--- src/rtl/memwb_skid_stage_if.sv ---
// memwb_skid_stage_if
//   Handshake and payload bundle for the MEM/WB skid stage. Signal names are
//   given from the stage's point of view: i_* flow into the stage, o_* flow
//   out of it.
//   Modports:
//     slave  - the stage itself (consumes i_*, drives o_*)
//     master - the environment around the stage (drives i_*, consumes o_*)
//   Signals:
//     i_flush                        synchronous flush of all held entries
//     i_valid / o_ready              upstream handshake
//     i_data_pc4, i_data_alures,     memory-stage payload
//     i_data_memout, i_addr_regdst,
//     i_addr_Mrt, i_con_*
//     o_valid / i_ready              downstream handshake
//     o_data_*, o_addr_*, o_con_*    writeback payload
//     o_stall_cnt                    saturating back-pressure counter
interface memwb_skid_stage_if #(
  parameter int unsigned DATA_W = 32,
  parameter int unsigned RA_W   = 5,
  parameter int unsigned LMUX_W = 2,
  parameter int unsigned CNT_W  = 16
);
  logic              i_flush;
  logic              i_valid;
  logic              o_ready;
  logic [DATA_W-1:0] i_data_pc4;
  logic [DATA_W-1:0] i_data_alures;
  logic [DATA_W-1:0] i_data_memout;
  logic [RA_W-1:0]   i_addr_regdst;
  logic [RA_W-1:0]   i_addr_Mrt;
  logic [LMUX_W-1:0] i_con_Wloadmux;
  logic              i_con_Walupc8;
  logic              i_con_Wmemtoreg;
  logic              i_con_Wregwrite;
  logic              i_con_FWmemread;

  logic              o_valid;
  logic              i_ready;
  logic [DATA_W-1:0] o_data_pc8;
  logic [DATA_W-1:0] o_data_alures;
  logic [DATA_W-1:0] o_data_memout;
  logic [RA_W-1:0]   o_addr_regdst;
  logic [RA_W-1:0]   o_addr_Wrt;
  logic [LMUX_W-1:0] o_con_Wloadmux;
  logic              o_con_Walupc8;
  logic              o_con_Wmemtoreg;
  logic              o_con_Wregwrite;
  logic              o_con_FWmemread;
  logic [CNT_W-1:0]  o_stall_cnt;

  modport slave (
    input  i_flush, i_valid, i_data_pc4, i_data_alures, i_data_memout, i_addr_regdst,
           i_addr_Mrt, i_con_Wloadmux, i_con_Walupc8, i_con_Wmemtoreg, i_con_Wregwrite,
           i_con_FWmemread, i_ready,
    output o_ready, o_valid, o_data_pc8, o_data_alures, o_data_memout, o_addr_regdst,
           o_addr_Wrt, o_con_Wloadmux, o_con_Walupc8, o_con_Wmemtoreg, o_con_Wregwrite,
           o_con_FWmemread, o_stall_cnt
  );

  modport master (
    output i_flush, i_valid, i_data_pc4, i_data_alures, i_data_memout, i_addr_regdst,
           i_addr_Mrt, i_con_Wloadmux, i_con_Walupc8, i_con_Wmemtoreg, i_con_Wregwrite,
           i_con_FWmemread, i_ready,
    input  o_ready, o_valid, o_data_pc8, o_data_alures, o_data_memout, o_addr_regdst,
           o_addr_Wrt, o_con_Wloadmux, o_con_Walupc8, o_con_Wmemtoreg, o_con_Wregwrite,
           o_con_FWmemread, o_stall_cnt
  );
endinterface

--- src/rtl/memwb_skid_stage.sv ---
// memwb_skid_stage
//   MEM/WB pipeline stage with valid/ready handshake and a one-entry skid
//   buffer. The incoming PC+4 is turned into the link value (pc4 + LINK_OFF)
//   on entry; all other fields pass through verbatim. Writeback-enabling
//   controls are gated with o_valid so a drained or flushed stage cannot
//   write the register file or trigger forwarding.
//   Ports:
//     i_clk   rising-edge clock
//     i_nrst  asynchronous active-low reset
//     bus     memwb_skid_stage_if.slave: upstream/downstream handshake,
//             payload in/out, flush and stall counter
//   Every output is driven straight from a register (o_ready included), so
//   there is no combinational input-to-output path.
module memwb_skid_stage #(
  parameter int unsigned DATA_W   = 32,
  parameter int unsigned RA_W     = 5,
  parameter int unsigned LMUX_W   = 2,
  parameter int unsigned LINK_OFF = 4,
  parameter int unsigned CNT_W    = 16
) (
  input logic               i_clk,
  input logic               i_nrst,
  memwb_skid_stage_if.slave bus
);

  typedef struct packed {
    logic [DATA_W-1:0] pc8;
    logic [DATA_W-1:0] alures;
    logic [DATA_W-1:0] memout;
    logic [RA_W-1:0]   regdst;
    logic [RA_W-1:0]   rt;
    logic [LMUX_W-1:0] loadmux;
    logic              alupc8;
    logic              memtoreg;
    logic              regwrite;
    logic              fwmemread;
  } payload_t;

  // StEmpty: nothing held; StOne: main only; StFull: main and skid.
  typedef enum logic [1:0] {StEmpty, StOne, StFull} state_e;

  state_e           state_q;
  payload_t         main_q;
  payload_t         skid_q;
  payload_t         in_pl;
  logic             main_valid_q;
  logic             ready_q;
  logic [CNT_W-1:0] stall_cnt_q;

  logic accept;
  logic retire;
  logic stall;

  assign in_pl.pc8       = bus.i_data_pc4 + DATA_W'(LINK_OFF);
  assign in_pl.alures    = bus.i_data_alures;
  assign in_pl.memout    = bus.i_data_memout;
  assign in_pl.regdst    = bus.i_addr_regdst;
  assign in_pl.rt        = bus.i_addr_Mrt;
  assign in_pl.loadmux   = bus.i_con_Wloadmux;
  assign in_pl.alupc8    = bus.i_con_Walupc8;
  assign in_pl.memtoreg  = bus.i_con_Wmemtoreg;
  assign in_pl.regwrite  = bus.i_con_Wregwrite;
  assign in_pl.fwmemread = bus.i_con_FWmemread;

  assign accept = bus.i_valid & ready_q;
  assign retire = main_valid_q & bus.i_ready;
  // Counts upstream cycles that were offered but refused.
  assign stall  = bus.i_valid & ~ready_q;

  // State, flags, payload and counter all live in one clocked process so the
  // handshake flags can never disagree with the FSM encoding.
  always_ff @(posedge i_clk or negedge i_nrst) begin
    if (!i_nrst) begin
      state_q      <= StEmpty;
      main_valid_q <= 1'b0;
      ready_q      <= 1'b1;
      main_q       <= '0;
      skid_q       <= '0;
      stall_cnt_q  <= '0;
    end else begin
      // Stall counter ignores flush; only reset clears it.
      if (stall && (stall_cnt_q != {CNT_W{1'b1}})) begin
        stall_cnt_q <= stall_cnt_q + CNT_W'(1);
      end

      if (bus.i_flush) begin
        // Payload registers are left alone; the gated controls hide them.
        state_q      <= StEmpty;
        main_valid_q <= 1'b0;
        ready_q      <= 1'b1;
      end else begin
        case (state_q)
          StEmpty: begin
            if (accept) begin
              main_q       <= in_pl;
              main_valid_q <= 1'b1;
              state_q      <= StOne;
            end
          end
          StOne: begin
            if (accept && retire) begin
              main_q <= in_pl;
            end else if (accept) begin
              // Downstream stalled: park the new bundle behind main.
              skid_q  <= in_pl;
              ready_q <= 1'b0;
              state_q <= StFull;
            end else if (retire) begin
              main_valid_q <= 1'b0;
              state_q      <= StEmpty;
            end
          end
          StFull: begin
            if (retire) begin
              main_q  <= skid_q;
              ready_q <= 1'b1;
              state_q <= StOne;
            end
          end
          default: begin
            state_q      <= StEmpty;
            main_valid_q <= 1'b0;
            ready_q      <= 1'b1;
          end
        endcase
      end
    end
  end

  assign bus.o_ready         = ready_q;
  assign bus.o_valid         = main_valid_q;
  assign bus.o_data_pc8      = main_q.pc8;
  assign bus.o_data_alures   = main_q.alures;
  assign bus.o_data_memout   = main_q.memout;
  assign bus.o_addr_regdst   = main_q.regdst;
  assign bus.o_addr_Wrt      = main_q.rt;
  assign bus.o_con_Wloadmux  = main_q.loadmux;
  assign bus.o_con_Walupc8   = main_q.alupc8;
  assign bus.o_con_Wmemtoreg = main_q.memtoreg;
  assign bus.o_con_Wregwrite = main_q.regwrite & main_valid_q;
  assign bus.o_con_FWmemread = main_q.fwmemread & main_valid_q;
  assign bus.o_stall_cnt     = stall_cnt_q;

endmodule

--- src/flat_wrapper.sv ---
// flat-port wrapper written by rule: the top's interface ports become plain ports
module memwb_skid_stage_flat 
#(
  parameter int unsigned DATA_W   = 32,
  parameter int unsigned RA_W     = 5,
  parameter int unsigned LMUX_W   = 2,
  parameter int unsigned LINK_OFF = 4,
  parameter int unsigned CNT_W    = 16
)
  (i_clk, i_nrst, bus_i_flush, bus_i_valid, bus_i_data_pc4, bus_i_data_alures, bus_i_data_memout, bus_i_addr_regdst, bus_i_addr_Mrt, bus_i_con_Wloadmux, bus_i_con_Walupc8, bus_i_con_Wmemtoreg, bus_i_con_Wregwrite, bus_i_con_FWmemread, bus_i_ready, bus_o_ready, bus_o_valid, bus_o_data_pc8, bus_o_data_alures, bus_o_data_memout, bus_o_addr_regdst, bus_o_addr_Wrt, bus_o_con_Wloadmux, bus_o_con_Walupc8, bus_o_con_Wmemtoreg, bus_o_con_Wregwrite, bus_o_con_FWmemread, bus_o_stall_cnt);
  memwb_skid_stage_if #(.DATA_W(DATA_W), .RA_W(RA_W), .LMUX_W(LMUX_W), .CNT_W(CNT_W)) bus_i ();
  input logic i_clk;
  input logic i_nrst;
  input wire logic [$bits(bus_i.i_flush)-1:0] bus_i_flush;
  input wire logic [$bits(bus_i.i_valid)-1:0] bus_i_valid;
  input wire logic [$bits(bus_i.i_data_pc4)-1:0] bus_i_data_pc4;
  input wire logic [$bits(bus_i.i_data_alures)-1:0] bus_i_data_alures;
  input wire logic [$bits(bus_i.i_data_memout)-1:0] bus_i_data_memout;
  input wire logic [$bits(bus_i.i_addr_regdst)-1:0] bus_i_addr_regdst;
  input wire logic [$bits(bus_i.i_addr_Mrt)-1:0] bus_i_addr_Mrt;
  input wire logic [$bits(bus_i.i_con_Wloadmux)-1:0] bus_i_con_Wloadmux;
  input wire logic [$bits(bus_i.i_con_Walupc8)-1:0] bus_i_con_Walupc8;
  input wire logic [$bits(bus_i.i_con_Wmemtoreg)-1:0] bus_i_con_Wmemtoreg;
  input wire logic [$bits(bus_i.i_con_Wregwrite)-1:0] bus_i_con_Wregwrite;
  input wire logic [$bits(bus_i.i_con_FWmemread)-1:0] bus_i_con_FWmemread;
  input wire logic [$bits(bus_i.i_ready)-1:0] bus_i_ready;
  output wire logic [$bits(bus_i.o_ready)-1:0] bus_o_ready;
  output wire logic [$bits(bus_i.o_valid)-1:0] bus_o_valid;
  output wire logic [$bits(bus_i.o_data_pc8)-1:0] bus_o_data_pc8;
  output wire logic [$bits(bus_i.o_data_alures)-1:0] bus_o_data_alures;
  output wire logic [$bits(bus_i.o_data_memout)-1:0] bus_o_data_memout;
  output wire logic [$bits(bus_i.o_addr_regdst)-1:0] bus_o_addr_regdst;
  output wire logic [$bits(bus_i.o_addr_Wrt)-1:0] bus_o_addr_Wrt;
  output wire logic [$bits(bus_i.o_con_Wloadmux)-1:0] bus_o_con_Wloadmux;
  output wire logic [$bits(bus_i.o_con_Walupc8)-1:0] bus_o_con_Walupc8;
  output wire logic [$bits(bus_i.o_con_Wmemtoreg)-1:0] bus_o_con_Wmemtoreg;
  output wire logic [$bits(bus_i.o_con_Wregwrite)-1:0] bus_o_con_Wregwrite;
  output wire logic [$bits(bus_i.o_con_FWmemread)-1:0] bus_o_con_FWmemread;
  output wire logic [$bits(bus_i.o_stall_cnt)-1:0] bus_o_stall_cnt;
  assign bus_i.i_flush = bus_i_flush;
  assign bus_i.i_valid = bus_i_valid;
  assign bus_i.i_data_pc4 = bus_i_data_pc4;
  assign bus_i.i_data_alures = bus_i_data_alures;
  assign bus_i.i_data_memout = bus_i_data_memout;
  assign bus_i.i_addr_regdst = bus_i_addr_regdst;
  assign bus_i.i_addr_Mrt = bus_i_addr_Mrt;
  assign bus_i.i_con_Wloadmux = bus_i_con_Wloadmux;
  assign bus_i.i_con_Walupc8 = bus_i_con_Walupc8;
  assign bus_i.i_con_Wmemtoreg = bus_i_con_Wmemtoreg;
  assign bus_i.i_con_Wregwrite = bus_i_con_Wregwrite;
  assign bus_i.i_con_FWmemread = bus_i_con_FWmemread;
  assign bus_i.i_ready = bus_i_ready;
  assign bus_o_ready = bus_i.o_ready;
  assign bus_o_valid = bus_i.o_valid;
  assign bus_o_data_pc8 = bus_i.o_data_pc8;
  assign bus_o_data_alures = bus_i.o_data_alures;
  assign bus_o_data_memout = bus_i.o_data_memout;
  assign bus_o_addr_regdst = bus_i.o_addr_regdst;
  assign bus_o_addr_Wrt = bus_i.o_addr_Wrt;
  assign bus_o_con_Wloadmux = bus_i.o_con_Wloadmux;
  assign bus_o_con_Walupc8 = bus_i.o_con_Walupc8;
  assign bus_o_con_Wmemtoreg = bus_i.o_con_Wmemtoreg;
  assign bus_o_con_Wregwrite = bus_i.o_con_Wregwrite;
  assign bus_o_con_FWmemread = bus_i.o_con_FWmemread;
  assign bus_o_stall_cnt = bus_i.o_stall_cnt;
  memwb_skid_stage #(.DATA_W(DATA_W), .RA_W(RA_W), .LMUX_W(LMUX_W), .LINK_OFF(LINK_OFF), .CNT_W(CNT_W)) u_core (.i_clk(i_clk), .i_nrst(i_nrst), .bus(bus_i));
endmodule
--- config.mk ---
export PLATFORM = asap7
export DESIGN_NAME = memwb_skid_stage_flat
export DESIGN_NICKNAME = d
export VERILOG_FILES = /design/src/rtl/memwb_skid_stage_if.sv /design/src/rtl/memwb_skid_stage.sv /design/src/flat_wrapper.sv
export SDC_FILE = /design/constraint.sdc
export NUM_CORES = 1
export LEC_CHECK = 0
export BUFFER_PORTS_ARGS = -buffer_cell BUFx4_ASAP7_75t_R
export CELL_PAD_IN_SITES_DETAIL_PLACEMENT = 0
export CELL_PAD_IN_SITES_GLOBAL_PLACEMENT = 1
export CORE_MARGIN = 1
export CORE_UTILIZATION = 34
export CORNER = TC
export CTS_CLUSTER_DIAMETER = 10
export DETAILED_ROUTE_END_ITERATION = 12
export HOLD_SLACK_MARGIN = 10.0
export PLACE_DENSITY = 0.61
export SLEW_MARGIN = 20
export SYNTH_ARGS = -nofsm -noshare
export SYNTH_HDL_FRONTEND = slang
export SYNTH_SLANG_ARGS = --single-unit
export TNS_END_PERCENT = 10
--- constraint.sdc ---
# times in ps, capacitances in fF
create_clock -name i_clk -period 630 [get_ports i_clk]
set_input_delay 126 -clock i_clk [delete_from_list [all_inputs] [get_ports i_clk]]
set_output_delay 126 -clock i_clk [all_outputs]
set_load 2 [all_outputs]
==> results of run 1 <==
-- power by group through the flow --
stage	clock [uW]	sequential (uW)	combinational, uW
detailed placement	0	818	634
global placement	0	817	631
finish	381	808	631
floorplan	0	800	512
global route	403	819	667
CTS	390	809	637
-- cells by family (layout without fill, tap and decap cells) --
logic type / after synthesis / count (layout)
compound gates: 437 / 437
xor+xnor: 34 / 34
buf+inv: 341 / 433
flops: 244 / 244
other cells: 1 / 244
simple gates: 327 / 327
-- per-stage QoR --
step	instances	power [uW]	utilization [%]	hold WS, ps
after floorplan	1627	1313	-	54.76
after global placement	1867	1448	39.28	56.77
after detailed placement	1867	1452	39.28	57.21
after CTS	1894	1836	40.47	41.66
after global routing	1895	1888	40.54	37.86
final	1895	1820	40.54	37.64
-- cell usage after synthesis (all sizes together) --
master       n  area [um2]
AND4        17       1.735
AO21       178       15.57
XNOR2       28       4.549
OR4          9      0.9914
AOI221       7       1.429
AND2        30       2.624
NAND2       26       2.333
OR5          2      0.2624
NOR2       174       15.28
NAND3        1      0.2916
DFFASRHQN  244       92.50
AOI21      110       12.83
TIEHI        1     0.04374
INV        141       6.240
OA21       111       11.33
AND3        23       2.012
AO22        10       1.458
XOR2         6      0.9623
AND5        19       2.216
NOR3         2      0.4520
OR2          4      0.3791
OAI21        5      0.5832
BUF        200       15.79
OA31         2      0.4374
OR3         20       1.750
OA211        2      0.2333
AOI211      12       2.100
-- flip-flops by register name (all words and copies together) (netlist names) --
signal	flops
u_core.bus.o_data_pc8	32
u_core.main_q	2
u_core.bus.o_valid	1
u_core.bus.o_stall_cnt	16
u_core.bus.o_con_Wloadmux	2
u_core.bus.o_data_memout	32
u_core.bus.o_addr_regdst	5
u_core.bus.o_con_Walupc8	1
u_core.bus.o_con_Wmemtoreg	1
u_core.bus.o_data_alures	32
u_core.state_q	2
u_core.bus.o_ready	1
u_core.skid_q	112
u_core.bus.o_addr_Wrt	5
-- cell type report --
type                            count  area [um2]
Fill cell                        2834       338.7
Sequential cell                   244       92.50
Multi-Input combinational cell    798       81.81
Timing Repair Buffer              265       27.86
Tie cell                          244       10.67
Inverter                          141       6.240
Clock buffer                       23       6.124
Tap cell                          176       5.132
Clock inverter                      4      0.6269
-- metal layers --
layer | vias up | GRT usage (%)
M1 | 4855 | -
M2 | 7482 | 18.53
M3 | 596 | 16.28
M4 | 177 | 2.539
M5 | 0 | 1.857
M6 | 0 | 0
M7 | - | 0
-- final timing paths --
path	from	end
min in group i_clk	u_core.bus.o_data_pc8[6]$_DFFE_PN0P_	u_core.bus.o_data_pc8[6]$_DFFE_PN0P_
min reg2reg	u_core.bus.o_data_pc8[6]$_DFFE_PN0P_	u_core.bus.o_data_pc8[6]$_DFFE_PN0P_
min	i_nrst	u_core.bus.o_data_memout[2]$_DFFE_PN0P_
max reg2reg	u_core.state_q[0]$_DFFE_PN0P_	u_core.bus.o_data_memout[20]$_DFFE_PN0P_
max	u_core.state_q[0]$_DFFE_PN0P_	u_core.bus.o_data_memout[20]$_DFFE_PN0P_
max in group asynchronous	i_nrst	u_core.bus.o_ready$_DFFE_PN1P_
==> results by group, run 1 <==
Critical path
  • WP data required: ~690 ps
  • Reg2reg path depth: 6
  • Most frequent CP cell: OA21x2
  • Buf+Inv Stages, Crit Path: 2
  • Max incr delay on CP: between 100 and 150 ps
  • CP Capture Type: flop
  • Crit path DAT: about 520 ps
  • Worst path cell trace: INVx2 -> OA21x2 -> OA21x2 -> NOR2x2 -> BUFx10 -> AOI21x1
  • Worst Path Class, Setup: flop to flop
  • Crit-path leading delay family: flip-flops
  • CP max-delay cell: DFFASRHQNx1
  • Worst reg-to-reg setup slack: 170 ps
  • CP Launch Type: flop
  • Worst path depth: 6
  • CP max FO: 35

STA
  • Worst-case clock skew: 7.666 ps
  • Slew @ Worst Pin: 245.5 ps
  • Final Hold Fails: 0
  • Minimum clock period: 460.3 ps
  • Final setup violation count: 0
  • RSZ-0062 raised after global routing: false
  • Fin crit share: between 70% and 80%
  • Max Slew Vio Count: 0
  • Final worst slack: ~170 ps
  • Slew HR: between 20% and 30%
  • Setup_tns: 0 ps
  • Fmax: 2173 MHz

Place
  • Final HPWL DP: between 3 and 4 mm
  • Port Buffers: around 250
  • Placer Congestion: approximately 0.54
  • Placed Area: 223.8 um2
  • Dpl ws: about 150 ps

Routing
  • DR WL M3: 2.227 mm
  • Routed len/inst: ~2.4 um
  • Vias per cell: around 7
  • M2 WL: approximately 1.8 mm
  • DRT Pass-1 Iters: 3
  • Highest metal used: M5
  • Total number of vias: 13.11k
  • ANT nets after route: 0
  • Routed WL: between 4 and 5 mm
  • Drt drc: 0
  • M4 WL post-DR: approximately 380 um
  • DR iter-0 viols: around 310

Synth
  • Mean Syn Cell Area: approximately 0.14 um2
  • XOR/XNOR Fraction of Synth Area: 2.806%
  • Main combinational cell family by area after synthesis: compound AO/OA/AOI/OAI gates
  • Complex-gate fraction of the synthesized area: between 20% and 30%
  • Post-synthesis adder-cell area fraction: 0%
  • Warnings, synthesis: 1
  • Seq cells post-synth: 244
  • Mapped Area: slightly below 200 um2
  • Sequential area share after synthesis: between 40% and 50%
  • Mapped Cells: 1,384
  • Unique masters post-synth: 39
  • Simple-Gate Fraction of Synth Area: about 15%

Power and ir drop
  • NetSw: 575.6 uW
  • Leakage power: 0.1598 uW
  • Pwr dens: 7878 mW/mm2
  • Worst VDD drop: between 2 and 2.5 mV
  • Int Power: approximately 1200 uW
  • Clock network power share: 20.9%
  • Logic pwr share: around a third
  • Switching share of power: between 30% and 40%
  • Sequential group share of total power: 44.4%

Clock tree
  • Post_cts resized: 0
  • CTS tree: done
  • Clock Latency Late Sink: about 85 ps
  • Hold_buf cts: 0
  • Worst-path clk slew: around 16 ps
  • CTS Buffer Depth: 3
  • Num CTS Buffers: 17
  • Clock root cell: BUFx8
  • CTS H-tree lvls: 1
  • Clk sinks: around 240
  • Setup Fix Bufs, Post-CTS: 0

Global routing
  • Largest net degree at the start of global routing: between 90 and 100
  • GRT Util Overall: under 10%
  • First-pass GRT wire length: 6.972 mm
  • Vias in the first global route: around 12k
  • Total congestion overflow: 0

Final layout
  • Commonest non-fill, non-tap cell in the layout: BUFx4
  • Layout net count: roughly 1.8k
  • Antenna fix cells: 0
  • Area grow syn2layout: 17.61%
  • Layout cell share with drive strength beyond 1: around 29%
  • Design Area, Final: around 230 um2
  • Most frequent cells in the layout: BUFx4, DFFASRHQNx1, TIEHIx1

Min path
  • Worst min-delay path class: primary input to asynchronous set/reset pin

Outcome
  • Outcome: finished clean

Job
  • # Max-Cap Violations: 0

Floorplanning
  • Die width: between 20 and 30 um
  • Starting Density: 34.47%
  • IO Pins: between 200 and 250
  • Core box area: 569.7 um2
  • Die height: 26.03 um
  • Row Count: 88
  • Die Area: around 680 um2
No activity file was read; power rests on OpenSTA's default activity.
==> inputs of run 2 (changes only) <==
--- a/config.mk
+++ b/config.mk
@@ -14,7 +14,7 @@
 export CTS_CLUSTER_DIAMETER = 10
 export DETAILED_ROUTE_END_ITERATION = 12
 export HOLD_SLACK_MARGIN = 10.0
-export PLACE_DENSITY = 0.61
+export PLACE_DENSITY = 0.64
 export SLEW_MARGIN = 20
 export SYNTH_ARGS = -nofsm -noshare
 export SYNTH_HDL_FRONTEND = slang
==> constraint.sdc (replaced) <==
# times in ps, capacitances in fF
create_clock -name i_clk -period 380 [get_ports i_clk]
set_input_delay 76 -clock i_clk [delete_from_list [all_inputs] [get_ports i_clk]]
set_output_delay 76 -clock i_clk [all_outputs]
set_load 2 [all_outputs]
==> run 2 against run 1 <==
Net effect:
- sequential cell count is the same
- via count grew 1.7%
- combinational power up 66%
- critical path depth unchanged
- die area did not move
- global-route usage about the same
- sequential share of layout area fell by 0.42 points
- cell area increased by 1.1%
- register-to-register slack got worse by 150 ps
- wire length fell by 1.4%
- count of clock-buffer cells in the layout shrank 2
- critical path type unchanged
- largest cell class unchanged
==> results by group, run 2 (synthesis gave the netlist of run 1 again) <==
Routing
  • Routed WL: about 4.5 mm
  • DR WL M3: around 2.2 mm
  • Total number of vias: around 13k
  • M2 WL: 1.784 mm
  • Highest metal used: M5
  • Drt drc: 0
  • DR iter-0 viols: approximately 220
  • DRT Pass-1 Iters: 4
  • M4 WL post-DR: roughly 370 um
  • ANT nets after route: 0
  • Routed len/inst: 2.355 um
  • Vias per cell: 6.940

Power and ir drop
  • Worst VDD drop: 3.378 mV
  • Pwr dens: 12,850 mW/mm2
  • Leakage power: 0.1639 uW

Global routing
  • Largest net degree at the start of global routing: 74
  • First-pass GRT wire length: 6.985 mm
  • GRT Util Overall: ~8.0%
  • Vias in the first global route: between 10k and 15k
  • Total congestion overflow: 0

Clock tree
  • CTS H-tree lvls: 1
  • Clock root cell: BUFx8
  • CTS tree: done
  • CTS Buffer Depth: 3
  • Hold_buf cts: 1
  • Clk sinks: between 200 and 250
  • Worst-path clk slew: about 23 ps
  • Clock Latency Late Sink: roughly 86 ps
  • Num CTS Buffers: 17
  • Post_cts resized: 0
  • Setup Fix Bufs, Post-CTS: 0

STA
  • Slew HR: between 30% and 40%
  • Setup_tns: 0 ps
  • Slew @ Worst Pin: approximately 220 ps
  • Minimum clock period: roughly 360 ps
  • Max Slew Vio Count: 0
  • Fin crit share: approximately 96%
  • Final setup violation count: 0
  • RSZ-0062 raised after global routing: false
  • Worst-case clock skew: between 8 and 9 ps
  • Fmax: approximately 2800 MHz
  • Fin Hold WS: approximately 15 ps
  • Final Hold Fails: 0

Final layout
  • Commonest non-fill, non-tap cell in the layout: BUFx4
  • Fill count: between 2k and 3k
  • Area grow syn2layout: 18.85%
  • Antenna fix cells: 0
  • Layout net count: about 1.9k
  • Most frequent cells in the layout: BUFx4, DFFASRHQNx1, TIEHIx1
  • Multi-input gate area in the final layout: 81.81 um2
  • Layout cell share with drive strength beyond 1: around 30%
  • Reg with most FFs: u_core.skid_q
  • Max FFs per register: 112
  • Design Area, Final: around 230 um2
  • Storage element area: between 90 and 100 um2

Floorplanning
  • IO Pins: 247
  • Core box area: 569.7 um2
  • Die height: 26.03 um
  • Starting Density: 34.47%
  • Die Area: 677.7 um2
  • Row Count: just under 90
  • Die width: 26.03 um

Place
  • Placer Congestion: between 0.5 and 0.6
  • Port Buffers: 246
  • Final HPWL DP: roughly 3.2 mm
  • Placed Area: about 230 um2

Job
  • # Max-Cap Violations: 0

Critical path
  • Crit-path leading delay family: flip-flops
  • CP Launch Point: u_core.state_q[0]$_DFFE_PN0P_
  • Max incr delay on CP: between 80 and 90 ps
  • WP data required: approximately 450 ps
  • CP max FO: 73
  • FF-to-FF Start: u_core.state_q[0]$_DFFE_PN0P_
  • Worst path cell trace: INVx2 -> OA21x2 -> AND4x1 -> BUFx24 -> NOR2x1 -> AO21x1
  • CP max-delay cell: DFFASRHQNx1
  • CP Launch Type: flop
  • Worst reg-to-reg setup slack: around 16 ps
  • Reg2reg path depth: 6
  • Buf+Inv Stages, Crit Path: 2
  • CP Capture Type: flop
  • Crit path DAT: 437 ps
  • Worst Path Class, Setup: flop to flop
  • Reg2Reg Capture Point: u_core.skid_q[28]$_DFFE_PN0P_

Min path
  • HP Start: bus_i_con_Wmemtoreg
  • Worst min-delay path class: primary input to flop
  • Hold EP: u_core.skid_q[2]$_DFFE_PN0P_
  • WHS Path Cells: 2

Outcome
  • Outcome: finished clean
==> run 2: worst max path at each step <==
| stage | end | slack (ps) | cells after the start |
|---|---|---|---|
| after global routing | u_core.skid_q[28]$_DFFE_PN0P_ | 3 | 6 |
| after detailed placement | u_core.bus.o_data_memout[0]$_DFFE_PN0P_ | 34 | 6 |
| after floorplan | u_core.bus.o_stall_cnt[4]$_DFFE_PN0P_ | 78 | 5 |
| after CTS | u_core.bus.o_addr_Wrt[3]$_DFFE_PN0P_ | 35 | 6 |
| final | u_core.skid_q[28]$_DFFE_PN0P_ | 16 | 6 |
| after global placement | u_core.bus.o_data_memout[10]$_DFFE_PN0P_ | 38 | 7 |
==> run 2: routing by layer <==
| metal | global-route usage [%] | vias to the layer above |
|---|---|---|
| M3 | 16.22 | 658 |
| M7 | 0 | - |
| M1 | - | 4908 |
| M2 | 18.78 | 7608 |
| M4 | 2.379 | 165 |
| M6 | 0 | 0 |
| M5 | 1.637 | 0 |
==> run 2: area by class of cell <==
| class | instances | area share, % |
|---|---|---|
| multi-input combinational | 798 | 35.05 |
| clock inverter | 8 | 0.4997 |
| sequential | 244 | 39.63 |
| tap | 176 | 2.199 |
| inverter | 141 | 2.674 |
| tie | 244 | 4.573 |
| clock buffer | 21 | 2.361 |
| timing repair buffer | 290 | 13.01 |
==> run 2: stage by stage <==
step                power [uW]  worst slack (ps)  utilization [%]  std cells
floorplan                 2176             77.55                -       1627
global route              3117             3.271            40.97       1922
global placement          2409             38.20            39.77       1891
CTS                       3029             34.66            40.96       1921
detailed placement        2416             34.42            39.77       1891
finish                    3000             16.39            40.97       1922
==> run 2: where the power goes <==
part / internal [uW] / switching (uW) / total [uW]
Sequential: 1140 / 196 / 1340
Clock: 316 / 295 / 611
Combinational: 579 / 470 / 1050
==> run 2: worst register-to-register path, stage by stage (launching register included) <==
cell,delay [ps]
DFFASRHQNx1,89
INVx2,27
OA21x2,27
AND4x1,46
BUFx24,36
NOR2x1,101
AO21x1,28
==> inputs of run 3 (changes only) <==
--- a/config.mk
+++ b/config.mk
@@ -11,6 +11,7 @@
 export CORE_MARGIN = 1
 export CORE_UTILIZATION = 34
 export CORNER = TC
+export CTS_BUF_LIST = BUFx4_ASAP7_75t_R BUFx8_ASAP7_75t_R BUFx16f_ASAP7_75t_R
 export CTS_CLUSTER_DIAMETER = 10
 export DETAILED_ROUTE_END_ITERATION = 12
 export HOLD_SLACK_MARGIN = 10.0
==> constraint.sdc (replaced) <==
# times in ps, capacitances in fF
create_clock -name i_clk -period 380 [get_ports i_clk]
set_input_delay 38 -clock i_clk [delete_from_list [all_inputs] [get_ports i_clk]]
set_output_delay 38 -clock i_clk [all_outputs]
set_load 2 [all_outputs]
==> run 3 against run 2 <==
Net effect:
- sequential share of layout area is 2.8 points lower
- clock skew decreased by 1.4 ps
- critical endpoint is now u_core.bus.o_data_memout[26]$_DFFE_PN0P_
- wire length grew 4.5%
- via count is 7.4% higher
- critical path type unchanged
- clock power grew 9.8%
- cell count grew 12%
- largest cell class unchanged
- worst setup slack improved by 11 ps
- count of clock-buffer cells in the layout grew 4
- highest routed layer unchanged
==> results by group, run 3 (synthesis gave the netlist of run 1 again) <==
Outcome
  • Outcome: finished clean

Final layout
  • Storage element area: between 90 and 100 um2
  • Fill count: 2,903
  • Multi-input gate area in the final layout: about 82 um2
  • Layout net count: around 2.1k
  • Area grow syn2layout: 27.91%
  • Max FFs per register: about 110
  • Reg with most FFs: u_core.skid_q
  • Most frequent cells in the layout: BUFx4, BUFx2, DFFASRHQNx1, TIEHIx1, AO21x1
  • Antenna fix cells: 0
  • Commonest non-fill, non-tap cell in the layout: BUFx4
  • Layout cell share with drive strength beyond 1: a little under two fifths

Routing
  • Drt drc: 0
  • Routed WL: about 4.7 mm
  • Vias per cell: 6.651
  • Routed len/inst: roughly 2.2 um
  • DR iter-0 viols: 252
  • Total number of vias: about 14k
  • ANT nets after route: 0
  • DRT Pass-1 Iters: 4

Critical path
  • Reg2Reg Capture Point: u_core.bus.o_data_memout[26]$_DFFE_PN0P_
  • Buf+Inv Stages, Crit Path: 2
  • Crit-path leading delay family: compound AO/OA/AOI/OAI gates
  • Worst path cell trace: INVx3 -> OR3x1 -> OA21x2 -> BUFx3 -> OA21x2 -> AOI21x1
  • FF-to-FF Start: u_core.state_q[1]$_DFFE_PN0P_
  • CP max-delay cell: DFFASRHQNx1
  • Worst Path Class, Setup: flop to flop
  • Most frequent CP cell: OA21x2
  • Crit path DAT: approximately 410 ps
  • WP data required: approximately 440 ps
  • Max incr delay on CP: between 80 and 90 ps
  • CP Capture Type: flop
  • Reg2reg path depth: 6
  • Worst reg-to-reg setup slack: 28 ps
  • CP max FO: 38
  • CP Launch Type: flop

Floorplanning
  • Starting Density: approximately 34%
  • Core box area: between 500 and 600 um2
  • Row Count: between 80 and 90
  • Die width: 26.03 um
  • Die height: roughly 26 um
  • Die Area: approximately 680 um2
  • IO Pins: 247

STA
  • Slew HR: a little under two fifths
  • Fin crit share: 92.74%
  • Minimum clock period: between 300 and 400 ps
  • Slew @ Worst Pin: 202.1 ps
  • Final Hold Fails: 0
  • Final setup violation count: 0
  • Max Slew Vio Count: 0
  • Fmax: approximately 2800 MHz
  • Worst-case clock skew: 7.392 ps
  • RSZ-0062 raised after global routing: false
  • Setup_tns: 0 ps

Clock tree
  • Num CTS Buffers: 18
  • CTS Buffer Depth: 3
  • Worst-path clk slew: between 15 and 20 ps
  • Clock root cell: BUFx8
  • CTS H-tree lvls: 1
  • Hold_buf cts: 232
  • Setup Fix Bufs, Post-CTS: 0
  • Clock Latency Late Sink: slightly below 90 ps
  • Clk sinks: approximately 240
  • CTS tree: done

Global routing
  • GRT Util Overall: under 10%
  • Largest net degree at the start of global routing: roughly 90
  • Vias in the first global route: ~14k
  • First-pass GRT wire length: around 7.3 mm
  • Total congestion overflow: 0

Place
  • Final HPWL DP: around 3.1 mm
  • Port Buffers: 246
  • Placer Congestion: approximately 0.56

Power and ir drop
  • Pwr dens: between 10,000 and 15,000 mW/mm2
  • Leakage power: around 0.18 uW
  • Tot Pwr: about 3100 uW
  • Worst VDD drop: about 3.6 mV

Min path
  • WHS Path Cells: 4
  • Hold EP: u_core.skid_q[52]$_DFFE_PN0P_
  • Worst min-delay path class: primary input to flop
  • HP Start: bus_i_data_alures[4]

Job
  • # Max-Cap Violations: 0
[run 3: changes by cell type in the layout (fill, tap and decap cells not counted), sizes merged]
cell / before / now
CKINVDC: 2 / 4
INV: 147 / 143
BUF: 311 / 546
[run 3: where the power goes]
part	leakage, uW	total [uW]	internal, uW	switching, uW
Combinational	0.124	1140	639	497
Clock	0.0109	671	365	306
Sequential	0.0445	1340	1140	193
[run 3: cell type report]
type                       count  area share (%)
timing repair buffer         521           18.65
multi-input combinational    798           32.57
inverter                     141           2.484
tap                          176           2.043
clock inverter                 6          0.6269
clock buffer                  25           2.554
sequential                   244           36.82
tie                          244           4.249
[run 3: per-layer routing]
metal | track usage, % | wire length, um
M7 | 0 | 0
M3 | 17.65 | 2387
M4 | 2.207 | 373
M2 | 18.53 | 1794
M6 | 0 | 0
M5 | 2.054 | 176
[run 3: how the worst max path moves through the flow]
stage | start | endpoint | slack (ps) | cells after the start
after floorplan | u_core.bus.o_stall_cnt[1]$_DFFE_PN0P_ | u_core.bus.o_stall_cnt[4]$_DFFE_PN0P_ | 78 | 5
after global placement | u_core.state_q[1]$_DFFE_PN0P_ | u_core.bus.o_data_memout[7]$_DFFE_PN0P_ | 41 | 6
after detailed placement | u_core.state_q[1]$_DFFE_PN0P_ | u_core.bus.o_data_memout[3]$_DFFE_PN0P_ | 34 | 6
after CTS | u_core.state_q[1]$_DFFE_PN0P_ | u_core.bus.o_data_memout[27]$_DFFE_PN0P_ | 34 | 6
after global routing | u_core.state_q[1]$_DFFE_PN0P_ | u_core.bus.o_data_memout[24]$_DFFE_PN0P_ | 20 | 6
final | u_core.state_q[1]$_DFFE_PN0P_ | u_core.bus.o_data_memout[26]$_DFFE_PN0P_ | 28 | 6
[run 3: worst reg2reg max path, stage delays in order (launching register included)]
cell,delay [ps]
DFFASRHQNx1,80
INVx3,35
OR3x1,47
OA21x2,40
BUFx3,54
OA21x2,59
AOI21x1,13
[run 3: per-stage QoR]
stage | instances | utilization [%] | setup WS, ps | hold slack [ps] | cell area (um2)
floorplan | 1627 | - | 77.55 | 11.33 | 207.0
global placement | 1879 | 39.54 | 41.49 | 47.92 | 225.2
detailed placement | 1879 | 39.54 | 34.19 | 49.44 | 225.2
CTS | 2142 | 43.93 | 34.27 | 10.01 | 250.2
global route | 2155 | 44.09 | 19.63 | 10.11 | 251.2
finish | 2155 | 44.09 | 27.60 | 14.20 | 251.2
